## src/rtl/vga_scan_pkg.sv

```systemverilog
// Shared types and elaboration-time helpers for the vga_scan timing generator.
package vga_scan_pkg;

   typedef logic [23:0] rgb24_t;

   typedef struct packed {
      logic [31:0] sync_start;
      logic [31:0] sync_end;
   } sync_bounds_t;

   // Decoded beam attributes one enabled cycle behind the beam counters.
   typedef struct packed {
      logic   blank;
      logic   vblank;
      logic   hs;
      logic   vs;
      logic   frame;
      logic   use_lb;
      rgb24_t pix;
   } stage1_t;

   // Output register image: sync levels are already at pin polarity.
   typedef struct packed {
      rgb24_t rgb;
      logic   hsync;
      logic   vsync;
      logic   blank;
      logic   vblank;
      logic   frame;
   } out_stage_t;

   function automatic int calc_total(input int res, input int fp, input int pulse, input int bp);
      return res + fp + pulse + bp;
   endfunction

   function automatic sync_bounds_t calc_sync(input int res, input int fp, input int pulse);
      sync_bounds_t b;
      b.sync_start = 32'(res + fp);
      b.sync_end   = 32'(res + fp + pulse);
      return b;
   endfunction

   function automatic bit counter_fits(input int bits, input int total);
      return (64'd1 << bits) >= 64'(total);
   endfunction

endpackage

```

## src/rtl/vga_line_buffer.sv

```systemverilog
// Simple dual-port line store used to replay a source line on the following
// beam line when vertical doubling is enabled.
module vga_line_buffer
   import vga_scan_pkg::*;
#(
   parameter int c_depth     = 320,
   parameter int c_addr_bits = 9
) (
   input  logic                   clk_pixel,
   input  logic                   ena,
   input  logic                   wr_en,
   input  logic [c_addr_bits-1:0] wr_addr,
   input  rgb24_t                 wr_data,
   input  logic                   rd_en,
   input  logic [c_addr_bits-1:0] rd_addr,
   output rgb24_t                 rd_data
);

   rgb24_t mem_q [c_depth];
   rgb24_t rd_data_q;

   // NOTE: storage and read register carry no reset; every odd line reads
   // only addresses written on the even line just before it.
   always_ff @(posedge clk_pixel) begin
      if (ena && wr_en) begin
         mem_q[wr_addr] <= wr_data;
      end
      if (ena && rd_en) begin
         rd_data_q <= mem_q[rd_addr];
      end
   end

   assign rd_data = rd_data_q;

endmodule

```

## src/rtl/vga_scan.sv

```systemverilog
// VGA/DVI beam timing generator: counters, sync/blank decode, FIFO pixel
// fetch with optional X/Y doubling, test picture, fixed 2-cycle output lag.
module vga_scan
   import vga_scan_pkg::*;
#(
   parameter int c_resolution_x      = 640,
   parameter int c_hsync_front_porch = 16,
   parameter int c_hsync_pulse       = 96,
   parameter int c_hsync_back_porch  = 48,
   parameter int c_resolution_y      = 480,
   parameter int c_vsync_front_porch = 10,
   parameter int c_vsync_pulse       = 2,
   parameter int c_vsync_back_porch  = 33,
   parameter int c_bits_x            = 10,
   parameter int c_bits_y            = 10,
   parameter int c_hsync_pol         = 0,
   parameter int c_vsync_pol         = 0,
   parameter int c_dbl_x             = 0,
   parameter int c_dbl_y             = 0
) (
   input  logic                clk_pixel,
   input  logic                reset,
   input  logic                clk_pixel_ena,
   input  logic                test_picture,
   output logic                fetch_next,
   input  logic [7:0]          r_i,
   input  logic [7:0]          g_i,
   input  logic [7:0]          b_i,
   output logic [c_bits_x-1:0] beam_x,
   output logic [c_bits_y-1:0] beam_y,
   output logic [7:0]          vga_r,
   output logic [7:0]          vga_g,
   output logic [7:0]          vga_b,
   output logic                vga_hsync,
   output logic                vga_vsync,
   output logic                vga_blank,
   output logic                vga_vblank,
   output logic                vga_de,
   output logic                vga_frame
);

   localparam int c_total_x = calc_total(c_resolution_x, c_hsync_front_porch, c_hsync_pulse, c_hsync_back_porch);
   localparam int c_total_y = calc_total(c_resolution_y, c_vsync_front_porch, c_vsync_pulse, c_vsync_back_porch);
   localparam sync_bounds_t c_hb = calc_sync(c_resolution_x, c_hsync_front_porch, c_hsync_pulse);
   localparam sync_bounds_t c_vb = calc_sync(c_resolution_y, c_vsync_front_porch, c_vsync_pulse);

   localparam logic [c_bits_x-1:0] c_last_x   = c_bits_x'(c_total_x - 1);
   localparam logic [c_bits_y-1:0] c_last_y   = c_bits_y'(c_total_y - 1);
   localparam logic [c_bits_x-1:0] c_res_x    = c_bits_x'(c_resolution_x);
   localparam logic [c_bits_y-1:0] c_res_y    = c_bits_y'(c_resolution_y);
   localparam logic [c_bits_x-1:0] c_hs_start = c_bits_x'(c_hb.sync_start);
   localparam logic [c_bits_x-1:0] c_hs_end   = c_bits_x'(c_hb.sync_end);
   localparam logic [c_bits_y-1:0] c_vs_start = c_bits_y'(c_vb.sync_start);
   localparam logic [c_bits_y-1:0] c_vs_end   = c_bits_y'(c_vb.sync_end);
   localparam logic c_hs_on = (c_hsync_pol != 0);
   localparam logic c_vs_on = (c_vsync_pol != 0);

   localparam int c_lb_depth = c_resolution_x >> c_dbl_x;
   localparam int c_lb_aw    = (c_lb_depth > 1) ? $clog2(c_lb_depth) : 1;

   localparam stage1_t c_s1_rst = '{blank: 1'b1, vblank: 1'b1, hs: 1'b0, vs: 1'b0,
                                    frame: 1'b0, use_lb: 1'b0, pix: '0};
   localparam out_stage_t c_out_rst = '{rgb: '0, hsync: ~c_hs_on, vsync: ~c_vs_on,
                                        blank: 1'b1, vblank: 1'b1, frame: 1'b0};

   if (!counter_fits(c_bits_x, c_total_x) || !counter_fits(c_bits_y, c_total_y)) begin : g_bad_width
      $error("vga_scan: c_bits_x/c_bits_y cannot hold total_x-1/total_y-1");
   end

   logic [c_bits_x-1:0] beam_x_q, beam_x_d;
   logic [c_bits_y-1:0] beam_y_q, beam_y_d;
   logic                test_q, test_d;
   logic                fetch_q, fetch_d;
   stage1_t             s1_q, s1_d;
   out_stage_t          out_q, out_d;

   logic       at_last;
   logic       active;
   logic       src;
   logic       lb_read;
   logic [7:0] px;
   logic [7:0] py;
   rgb24_t     pattern;
   rgb24_t     fifo_rgb;
   rgb24_t     lb_rd_data;

   assign fifo_rgb = {r_i, g_i, b_i};

   // NOTE: every always_comb output gets a default first, so no path can
   // leave a signal unassigned and infer a latch.
   always_comb begin
      at_last = (beam_x_q == c_last_x) && (beam_y_q == c_last_y);
      active  = (beam_x_q < c_res_x) && (beam_y_q < c_res_y);
      src     = active && !test_q
                && ((c_dbl_x == 0) || !beam_x_q[0])
                && ((c_dbl_y == 0) || !beam_y_q[0]);
      lb_read = active && !test_q && (c_dbl_y != 0) && beam_y_q[0];
      px      = 8'(beam_x_q);
      py      = 8'(beam_y_q);
      pattern = {px, py, px ^ py};

      beam_x_d = beam_x_q;
      beam_y_d = beam_y_q;
      if (clk_pixel_ena) begin
         if (beam_x_q == c_last_x) begin
            beam_x_d = '0;
            beam_y_d = (beam_y_q == c_last_y) ? '0 : beam_y_q + 1'b1;
         end else begin
            beam_x_d = beam_x_q + 1'b1;
         end
      end

      // The test latch only moves on the last pixel of a frame so the FIFO
      // is never left with a partially consumed frame.
      test_d  = (clk_pixel_ena && at_last) ? test_picture : test_q;
      fetch_d = clk_pixel_ena && src;
   end

   always_comb begin
      s1_d = s1_q;
      if (clk_pixel_ena) begin
         s1_d.blank  = !active;
         s1_d.vblank = !(beam_y_q < c_res_y);
         s1_d.hs     = (beam_x_q >= c_hs_start) && (beam_x_q < c_hs_end);
         s1_d.vs     = (beam_y_q >= c_vs_start) && (beam_y_q < c_vs_end);
         s1_d.frame  = (beam_x_q == '0) && (beam_y_q == '0);
         s1_d.use_lb = lb_read;
         // Odd x in doubled mode keeps the previous sample in pix.
         if (test_q) begin
            s1_d.pix = pattern;
         end else if (src) begin
            s1_d.pix = fifo_rgb;
         end
      end
   end

   always_comb begin
      out_d = out_q;
      if (clk_pixel_ena) begin
         out_d.rgb    = s1_q.blank ? '0 : (s1_q.use_lb ? lb_rd_data : s1_q.pix);
         out_d.hsync  = s1_q.hs ? c_hs_on : ~c_hs_on;
         out_d.vsync  = s1_q.vs ? c_vs_on : ~c_vs_on;
         out_d.blank  = s1_q.blank;
         out_d.vblank = s1_q.vblank;
         out_d.frame  = s1_q.frame;
      end
   end

   always_ff @(posedge clk_pixel or posedge reset) begin
      if (reset) begin
         beam_x_q <= '0;
         beam_y_q <= '0;
         test_q   <= 1'b0;
         fetch_q  <= 1'b0;
         s1_q     <= c_s1_rst;
         out_q    <= c_out_rst;
      end else begin
         beam_x_q <= beam_x_d;
         beam_y_q <= beam_y_d;
         test_q   <= test_d;
         fetch_q  <= fetch_d;
         s1_q     <= s1_d;
         out_q    <= out_d;
      end
   end

   if (c_dbl_y != 0) begin : g_lb
      logic [c_lb_aw-1:0] lb_addr;
      assign lb_addr = c_lb_aw'(beam_x_q >> c_dbl_x);

      vga_line_buffer #(
         .c_depth    (c_lb_depth),
         .c_addr_bits(c_lb_aw)
      ) u_line_buffer (
         .clk_pixel(clk_pixel),
         .ena      (clk_pixel_ena),
         .wr_en    (src),
         .wr_addr  (lb_addr),
         .wr_data  (fifo_rgb),
         .rd_en    (lb_read),
         .rd_addr  (lb_addr),
         .rd_data  (lb_rd_data)
      );
   end else begin : g_no_lb
      assign lb_rd_data = '0;
   end

   assign fetch_next = fetch_q;
   assign beam_x     = beam_x_q;
   assign beam_y     = beam_y_q;
   assign vga_r      = out_q.rgb[23:16];
   assign vga_g      = out_q.rgb[15:8];
   assign vga_b      = out_q.rgb[7:0];
   assign vga_hsync  = out_q.hsync;
   assign vga_vsync  = out_q.vsync;
   assign vga_blank  = out_q.blank;
   assign vga_vblank = out_q.vblank;
   assign vga_de     = !out_q.blank;
   assign vga_frame  = out_q.frame;

endmodule

```

## config.mk

```make
export PLATFORM = ihp-sg13g2
export DESIGN_NAME = vga_scan
export DESIGN_NICKNAME = d
export VERILOG_FILES = /design/src/rtl/vga_scan_pkg.sv /design/src/rtl/vga_line_buffer.sv /design/src/rtl/vga_scan.sv
export SDC_FILE = /design/constraint.sdc
export NUM_CORES = 1
export LEC_CHECK = 0
export BUFFER_PORTS_ARGS = -buffer_cell sg13g2_buf_2
export CORE_ASPECT_RATIO = 1.1
export CORE_MARGIN = 20
export CORE_UTILIZATION = 35
export CTS_BUF_LIST = sg13g2_buf_16
export DETAILED_ROUTE_END_ITERATION = 6
export SLEW_MARGIN = 20
export SYNTH_ARGS = -nofsm -noshare
export SYNTH_HDL_FRONTEND = slang
export SYNTH_SLANG_ARGS = --single-unit
export TNS_END_PERCENT = 100
```

## constraint.sdc

```tcl
create_clock -name clk_pixel -period 2 [get_ports clk_pixel]
set_input_delay 0.2 -clock clk_pixel [delete_from_list [all_inputs] [get_ports clk_pixel]]
set_output_delay 0.2 -clock clk_pixel [all_outputs]
set_load 0.005 [all_outputs]
```

==> results.cfg, run 1 <==
[outcome]
status = finished, violations left
violations = fanout limit

[timing]
tns_ps = 0
fin_crit_ps = 1460
slew_headroom_pct = 83.5
skew_ps = 3.74
hold_slack_ps = 185
hold_viol_final = 0
tightest_slew_ps = 413
grt_setup_unrepaired = no
fin_crit_sh_pct = 73.2
fmax_mhz = 683
setup_violations = 0
fanout_violations = 1
setup_ws_ps = 536
final_max_slew_viol_count = 0

[setup_path]
worstPathCellList = nand4_1 > nor4_2 > buf_1 > nand4_1 > xnor2_1
r2r_setup_slack_ps = 540
critical_path_class = reg -> reg
worstPathMaxFanout = 8
rr_worst_depth = 5
crit_arrival_ps = 1560
cpMaxStageDelayCell = nor4_2
slowest_delay_ps = 310
worstSetupEndpointType = flip-flop
critPathLaunch = beam_x[1]$_DFFE_PP0P_
regToRegEndpoint = beam_y[8]$_DFFE_PP0P_
crit_top_cell = nand4_1
reg2reg_from = beam_x[1]$_DFFE_PP0P_
crit_path_end = beam_y[8]$_DFFE_PP0P_
critPathLaunchType = flip-flop
cp_data_required_time_ps = 2090

[synth]
synth_area_leaders = dfrbpq_1, nand3_1, o21ai_1
seq_area_frac_synth_pct = 55.7
synth_cells = 406
synth_comb_area_leader = simple AND/OR/NAND/NOR gates
ys_types = 26
syn_nets = 434
synthSimpleGateAreaFrac_pct = 22.8
post-synth-top-area-fraction_pct = 55.7
syn_avg_cell_area_sq_um = 17.3
ys_ff_latch = 80
synth-compound-area-share_pct = 9.19
dominantRegCellSynth = dfrbpq_1
syn_area_sq_um = 7040
synthMuxAreaShare_pct = 1.29
yosys.area_share.xor_xnor_pct = 4.54
yosys_warnings = 1
yosysTopAreaCell = dfrbpq_1

[place]
numPortBuffers = 78
dp_slack_ps = 566
gp_congestion = 0.512
hpwl_microns = 12600
dpl-instance-area_sq_um = 7880
dp.cells = 506

[job]
drv_cap = 0

[layout]
fin_nets = 553
area_growth_syn_to_layout_pct = 23.0
nFillCells = 1171
final_cell_mix = nand3_1, dfrbpq_1, buf_2, buf_1, inv_1
fin_cells = 523
seqCellArea_sq_um = 3920
fin_util_pct = 44.7
diodes = 0
multiInputGateArea_sq_um = 2660
layout_commonest_cell = nand3_1
fin_area_sq_um = 8650
drive_above_1_share_pct = 18.4

[route]
drc = 0
dr.pass1.iters = 4
ant_nets = 0
wl_microns = 15600
num_vias = 3315
drt_iter0_drc = 188
avgRoutedWirePerCell_microns = 29.8
viasPerCell = 6.34

[floorplanning]
die_w_microns = 175
n_tap_cell = 0
die_h_microns = 189
start_util_pct = 36.3
rows = 38
die_area_sq_um = 33100
coreArea_sq_um = 19400
ioPinCount = 79

[grt]
use_metal4_pct = 0.163
overflow = 0
grt-busiest-layer = Metal2
grt_pass1_wl_microns = 23900
antenna_found_initial = 0
grt_util_all_layers_pct = 6.52
grt_pass1_vias = 3418
grt_use_metal3_pct = 9.57
use_metal2_pct = 17.3
grt_max_degree = 17

[power_and_ir_drop]
peakVddDrop_v = 0.00972
pwr_density_cell_nw_per_um2 = 602
p_total_mw = 5.21
p_leak_nw = 721

[clocking]
clock_sinks = 80
ctsResizeCount = 0
cts_root_buf = buf_16
cts_buffer_depth = 2
cts_setup_buffers = 0
numCtsBuffers = 17
cts_tree = done
htree_levels = 4
cts_hold_buffers = 0
path_clk_slew_ps = 20
clk_latency_ps = 210

[min_path]
worst_hold_path_type = in -> reg
## state kept, by name, summed over array words and instances, names as in the netlist
signal / count
vga_frame: 1
vga_g: 8
vga_b: 8
fetch_next: 1
beam_y: 10
vga_vblank: 1
beam_x: 10
s1_q: 29
vga_hsync: 1
vga_r: 8
vga_vsync: 1
test_q: 1
vga_blank: 1
## worst max-delay path, delay by kind of cell, from the launching register on
family	cells	cell delay, ps
flip-flops	1	280
buffers and inverters	1	190
XOR/XNOR	1	110
AND/OR/NAND/NOR	3	760
## power by group
part / total [mW] / switching [mW] / internal [mW]
sequential: 2.78 / 0.187 / 2.59
clock: 1.71 / 0.488 / 1.22
combinational: 0.717 / 0.390 / 0.327
total: 5.21 / 1.07 / 4.14
## routing by layer
layer   up-vias  share of wire [%]  wire (microns)
Metal5        -                  0               0
Metal2     1478                 52            8060
Metal3      109                 42            6620
Metal4        0                5.7             894
Metal1     1728                  -               -
## worst min path at each step
stage,cells after the start,slack [ps],to,start
floorplan,2,270,s1_q[25]$_DFFE_PP0P_,s1_q[25]$_DFFE_PP0P_
global placement,2,280,vga_vblank$_DFFE_PP1P_,s1_q[28]$_DFFE_PP1P_
detailed placement,2,280,vga_vblank$_DFFE_PP1P_,s1_q[28]$_DFFE_PP1P_
CTS,3,170,s1_q[1]$_DFFE_PP0P_,b_i[1]
global route,3,170,s1_q[1]$_DFFE_PP0P_,b_i[1]
finish,3,180,s1_q[1]$_DFFE_PP0P_,b_i[1]
## cells in the mapped netlist (4+ instances only)
library cell,count
nand3b_1,24
o21ai_1,35
mux2_1,5
xor2_1,9
nor3_1,4
and2_1,6
dfrbpq_1,80
a21o_1,4
xnor2_1,13
nand4_1,8
nor2_1,7
a22oi_1,24
inv_1,36
nand3_1,84
nand2_1,16
nor4_1,7
buf_1,30
## logic make-up after synthesis
| family | count (synthesis) |
|---|---|
| AND/OR/NAND/NOR | 165 |
| flip-flops | 80 |
| buffers and inverters | 69 |
| AO/OA/AOI/OAI | 65 |
| XOR/XNOR | 22 |
| multiplexers | 5 |
## cell type report
type,instances,share of cell area (%)
Inverter,36,2.26
Clock buffer,17,8.91
Timing Repair Buffer,133,12.8
Multi-Input combinational cell,257,30.8
Sequential cell,80,45.3
No activity file was read; power rests on OpenSTA's default activity.
==> run 2: changes to the inputs <==
- ABC_AREA: default -> 1
- clock period: 2 -> 1.5 ns (I/O delays scaled with it)
==> results.cfg, run 2 <==
[outcome]
status = finished, violations left
violations = fanout limit

[setup_path]
r2r_setup_slack_ps = 200
reg2reg_from = beam_x[7]$_DFFE_PP0P_
critPathLaunchType = flip-flop
slowest_delay_ps = 270
crit_top_cell = o21ai_1
worstSetupEndpointType = flip-flop
rr_worst_depth = 7
crit_arrival_ps = 1360
worstPathMaxFanout = 8
critPathLaunch = beam_x[7]$_DFFE_PP0P_
regToRegEndpoint = s1_q[6]$_DFFE_PP0P_
cpMaxStageDelayCell = dfrbpq_1
worstPathCellList = o21ai_1 > nand3_1 > nand2_2 > buf_8 > buf_1 > nand2_1 > o21ai_1
critical_path_class = reg -> reg
cp_data_required_time_ps = 1560

[job]
drv_cap = 0

[clocking]
ctsResizeCount = 0
clock_sinks = 80
cts_setup_buffers = 0
cts_tree = done
numCtsBuffers = 17
cts_buffer_depth = 2
cts_hold_buffers = 0
cts_root_buf = buf_16
htree_levels = 4
clk_latency_ps = 230
path_clk_slew_ps = 20

[timing]
grt_setup_unrepaired = no
fanout_violations = 1
skew_ps = 31.8
final_max_slew_viol_count = 0
fin_crit_sh_pct = 86.7
tightest_slew_ps = 337
setup_ws_ps = 200
fmax_mhz = 769
tns_ps = 0
fin_crit_ps = 1300
setup_violations = 0
slew_headroom_pct = 86.6
hold_viol_final = 0

[synth]
synthSimpleGateAreaFrac_pct = 20.2
ys_types = 28
synth_common_cells = nand2_1, o21ai_1, dfrbpq_1
syn_nets = 483
syn_area_sq_um = 7000
yosysTopAreaCell = dfrbpq_1
syn_avg_cell_area_sq_um = 15.4
synth_comb_area_leader = simple AND/OR/NAND/NOR gates
yosys.area_share.xor_xnor_pct = 1.24
synth_area_leaders = dfrbpq_1, nand2_1, o21ai_1
post-synth-top-area-fraction_pct = 56.0
seq_area_frac_synth_pct = 56.0
yosysMostFrequentCell = nand2_1
synth-compound-area-share_pct = 13.2
synthMuxAreaShare_pct = 0.259
yosys_warnings = 1
dominantRegCellSynth = dfrbpq_1
synth_cells = 455
ys_ff_latch = 80

[route]
wl_microns = 14600
dr.pass1.iters = 4
num_vias = 3248
drc = 0
ant_nets = 0
avgRoutedWirePerCell_microns = 25.5
viasPerCell = 5.67
drt_iter0_drc = 125

[layout]
largest_reg_flops = 29
layout_commonest_cell = nand2_1
diodes = 0
drive_above_1_share_pct = 19.9
area_growth_syn_to_layout_pct = 22.5
final_cell_mix = nand2_1, o21ai_1, buf_2, dfrbpq_1, inv_1
fin_area_sq_um = 8570
largest_register = s1_q
fin_nets = 603

[min_path]
worstHoldPathCells = 3
worst_hold_path_type = in -> reg
min_from = test_picture
hold_path_end = test_q$_DFFE_PP0P_

[floorplanning]
die_area_sq_um = 32900
start_util_pct = 36.3
rows = 38
die_h_microns = 188
n_tap_cell = 0
coreArea_sq_um = 19300
die_w_microns = 175
ioPinCount = 79

[power_and_ir_drop]
pwr_density_cell_nw_per_um2 = 859
peakVddDrop_v = 0.0118
p_leak_nw = 717

[grt]
grt_util_all_layers_pct = 6.09
grt_max_degree = 17
grt_pass1_vias = 3414
overflow = 0
antenna_found_initial = 0
grt_pass1_wl_microns = 22400

[place]
hpwl_microns = 12000
numPortBuffers = 78
dp_slack_ps = 205
dpl-instance-area_sq_um = 7800
gp_congestion = 0.516
==> run 2: layout make-up <==
class                   instances  area [sq um]
flip-flops and latches         80          3920
clock buffers                  17           771
multi-input cells             286          2440
fillers                      1184         10700
inverters                      70           405
repair buffers                120          1030
==> run 2: critical path, delay by kind of cell, from the launching register on <==
kind / cells / cell delay (ps)
compound gates: 2 / 220
flops: 1 / 270
buf+inv: 2 / 250
simple gates: 3 / 400
==> run 2: metrics by stage <==
step	total power, mW	utilization [%]	hold WS [ps]	std cells
2_1_floorplan	4.60	-	261	455
3_3_place_gp	5.10	40.4	279	556
3_5_place_dp	5.13	40.4	283	556
4_1_cts	7.44	44.4	131	573
5_1_grt	7.69	44.4	92.4	573
6_report	7.36	44.4	152	573
==> run 2: how the worst max path moves through the flow <==
stage                             to  slack, ps  cells after the start
5_1_grt          s1_q[6]$_DFFE_PP0P_         20                      7
3_5_place_dp   beam_y[7]$_DFFE_PP0P_        200                      8
2_1_floorplan  beam_x[0]$_DFFE_PP0P_        450                      1
6_report         s1_q[6]$_DFFE_PP0P_        200                      7
3_3_place_gp   beam_y[8]$_DFFE_PP0P_        230                      8
4_1_cts          s1_q[6]$_DFFE_PP0P_        250                      7
==> run 2: routing by layer <==
| layer | wire [microns] | global-route usage, % | up-vias |
|---|---|---|---|
| Metal1 | - | - | 1749 |
| Metal2 | 7690 | 14.8 | 1442 |
| Metal3 | 6530 | 9.97 | 57 |
| Metal4 | 387 | 0.163 | 0 |
| Metal5 | 0 | 0 | - |
==> run 2: cell families (layout without fill, tap and decap cells) <==
group                     count (synthesis)  count (layout)
AOI/OAI and AO/OA                       101             101
xor gates and xnor gates                  6               6
buffers and inverters                    89             207
DFF                                      80              80
muxes                                     1               1
and+or+nand+nor                         178             178
==> run 2: report_power, final <==
group          internal [mW]  switching, mW  total (mW)
clock network           1.63          0.656        2.29
logic                  0.490          0.625        1.11
registers               3.71          0.253        3.96
==> run 3: changes to the inputs <==
- CORE_ASPECT_RATIO: 1.1 -> default
- CORE_UTILIZATION: 35 -> 43
- PLACE_DENSITY: default -> 0.66
==> results.cfg, run 3 (synthesized netlist as in run 2, its figures left out) <==
[power_and_ir_drop]
pwr_density_cell_nw_per_um2 = 861
swShare_pct = 21.1
combPwrFrac_pct = 15.6
pwr-share-clk_pct = 31.1
p_int_mw = 5.83
peakVddDrop_v = 0.0145
p_leak_nw = 509
power.net_switching_mw = 1.56
pwr-share-seq_pct = 53.4

[layout]
drive_above_1_share_pct = 19.9
area_growth_syn_to_layout_pct = 22.6
fin_util_pct = 54.1
nFillCells = 894
fin_nets = 604
seqCellArea_sq_um = 3920
final_cell_mix = nand2_1, o21ai_1, buf_2, dfrbpq_1, inv_1
largest_register = s1_q
largest_reg_flops = 29
multiInputGateArea_sq_um = 2440
layout_commonest_cell = nand2_1
diodes = 0

[grt]
overflow = 0
antenna_found_initial = 0
grt_pass1_vias = 3361
grt_util_all_layers_pct = 7.38
grt_pass1_wl_microns = 23100
grt_max_degree = 17

[clocking]
cts_root_buf = buf_16
numCtsBuffers = 17
clk_latency_ps = 210
path_clk_slew_ps = 20
htree_levels = 4
cts_hold_buffers = 0
ctsResizeCount = 0
clock_sinks = 80
cts_buffer_depth = 2
cts_tree = done
cts_setup_buffers = 0

[timing]
setup_violations = 0
tightest_slew_ps = 330
skew_ps = 6.86
hold_slack_ps = 126
tns_ps = 0
hold_viol_final = 0
fanout_violations = 1
final_max_slew_viol_count = 0
slew_headroom_pct = 86.8
grt_setup_unrepaired = no
fin_crit_sh_pct = 82.6
fmax_mhz = 808
fin_crit_ps = 1240

[setup_path]
crit_buf_inv = 1
worstSetupEndpointType = flip-flop
critPathLaunchType = flip-flop
slowest_delay_ps = 280
critical_path_class = reg -> reg
worstPathMaxFanout = 8
critPathTopFamily = simple AND/OR/NAND/NOR gates
cp_data_required_time_ps = 1580
cpMaxStageDelayCell = dfrbpq_1
crit_arrival_ps = 1320
worstPathCellList = inv_1 > nor3_1 > nand2_1 > nor3_1 > nand2_1 > o21ai_1

[route]
viasPerCell = 5.70
drt_iter0_drc = 116
ant_nets = 0
drc = 0
wl_microns = 14900
num_vias = 3271
metal2_length_microns = 8070
wl_metal3_microns = 6610
avgRoutedWirePerCell_microns = 25.9
dr.pass1.iters = 4
dr_wl_metal4_microns = 175

[place]
gp_congestion = 0.520
hpwl_microns = 11900
numPortBuffers = 78

[outcome]
status = finished, violations left
violations = fanout limit

[floorplanning]
rows = 33
ioPinCount = 79
die_w_microns = 168
start_util_pct = 44.1
coreArea_sq_um = 15900
die_area_sq_um = 28100
die_h_microns = 168
n_tap_cell = 0

[min_path]
worst_hold_path_type = in -> reg

[job]
drv_cap = 0
==> run 3: changes by cell type in the layout (fill, tap and decap cells not counted), sizes merged <==
cell | previous run | this run
buf | 137 | 138
==> run 3: final cells by class <==
| cell class | instances | share of cell area (%) |
|---|---|---|
| clock buffer | 17 | 8.99 |
| inverter | 70 | 4.72 |
| multi-input combinational | 286 | 28.5 |
| sequential | 80 | 45.7 |
| timing repair buffer | 121 | 12.1 |
==> run 3: metal layers <==
metal / GRT usage (%) / part of all wire [%] / vias up
Metal1: - / - / 1742
Metal2: 18.8 / 54 / 1477
Metal3: 11.6 / 45 / 52
Metal4: 0 / 1.2 / 0
Metal5: 0 / 0 / -
==> run 3: worst reg2reg max path: stages (launching register included) <==
cell and delay (ps):
dfrbpq_1 280, inv_1 150, nor3_1 150, nand2_1 80, nor3_1 280, nand2_1 120, o21ai_1 60
==> run 3: worst paths after layout <==
path                                       start               endpoint  slack (ps)  cells past startpoint
hold / removal                      test_picture     test_q$_DFFE_PP0P_         130                      3
hold reg to reg             vga_r[2]$_DFFE_PP0P_   vga_r[2]$_DFFE_PP0P_         280                      2
setup / recovery           beam_x[4]$_DFFE_PP0P_  beam_y[4]$_DFFE_PP0P_         260                      6
max in group asynchronous                  reset   vga_b[0]$_DFFE_PP0P_         830                      4
setup reg to reg           beam_x[4]$_DFFE_PP0P_  beam_y[4]$_DFFE_PP0P_         260                      6
min in group asynchronous                  reset  beam_y[3]$_DFFE_PP0P_         210                      2
==> run 3: power by group through the flow <==
stage          combinational, mW  sequential, mW  clock (mW)
2_1_floorplan              0.702            3.90           0
3_3_place_gp                1.14            3.95           0
3_5_place_dp                1.16            3.96           0
4_1_cts                     1.17            3.94        2.31
5_1_grt                     1.30            3.98        2.39
6_report                    1.15            3.94        2.29
==> run 3: metrics by stage <==
step	setup WS, ps	cells	area, sq um	power [mW]
6_report	262	574	8580	7.39
5_1_grt	139	574	8580	7.68
4_1_cts	264	574	8580	7.43
3_5_place_dp	268	557	7810	5.12
3_3_place_gp	325	557	7810	5.09
2_1_floorplan	446	455	7000	4.60
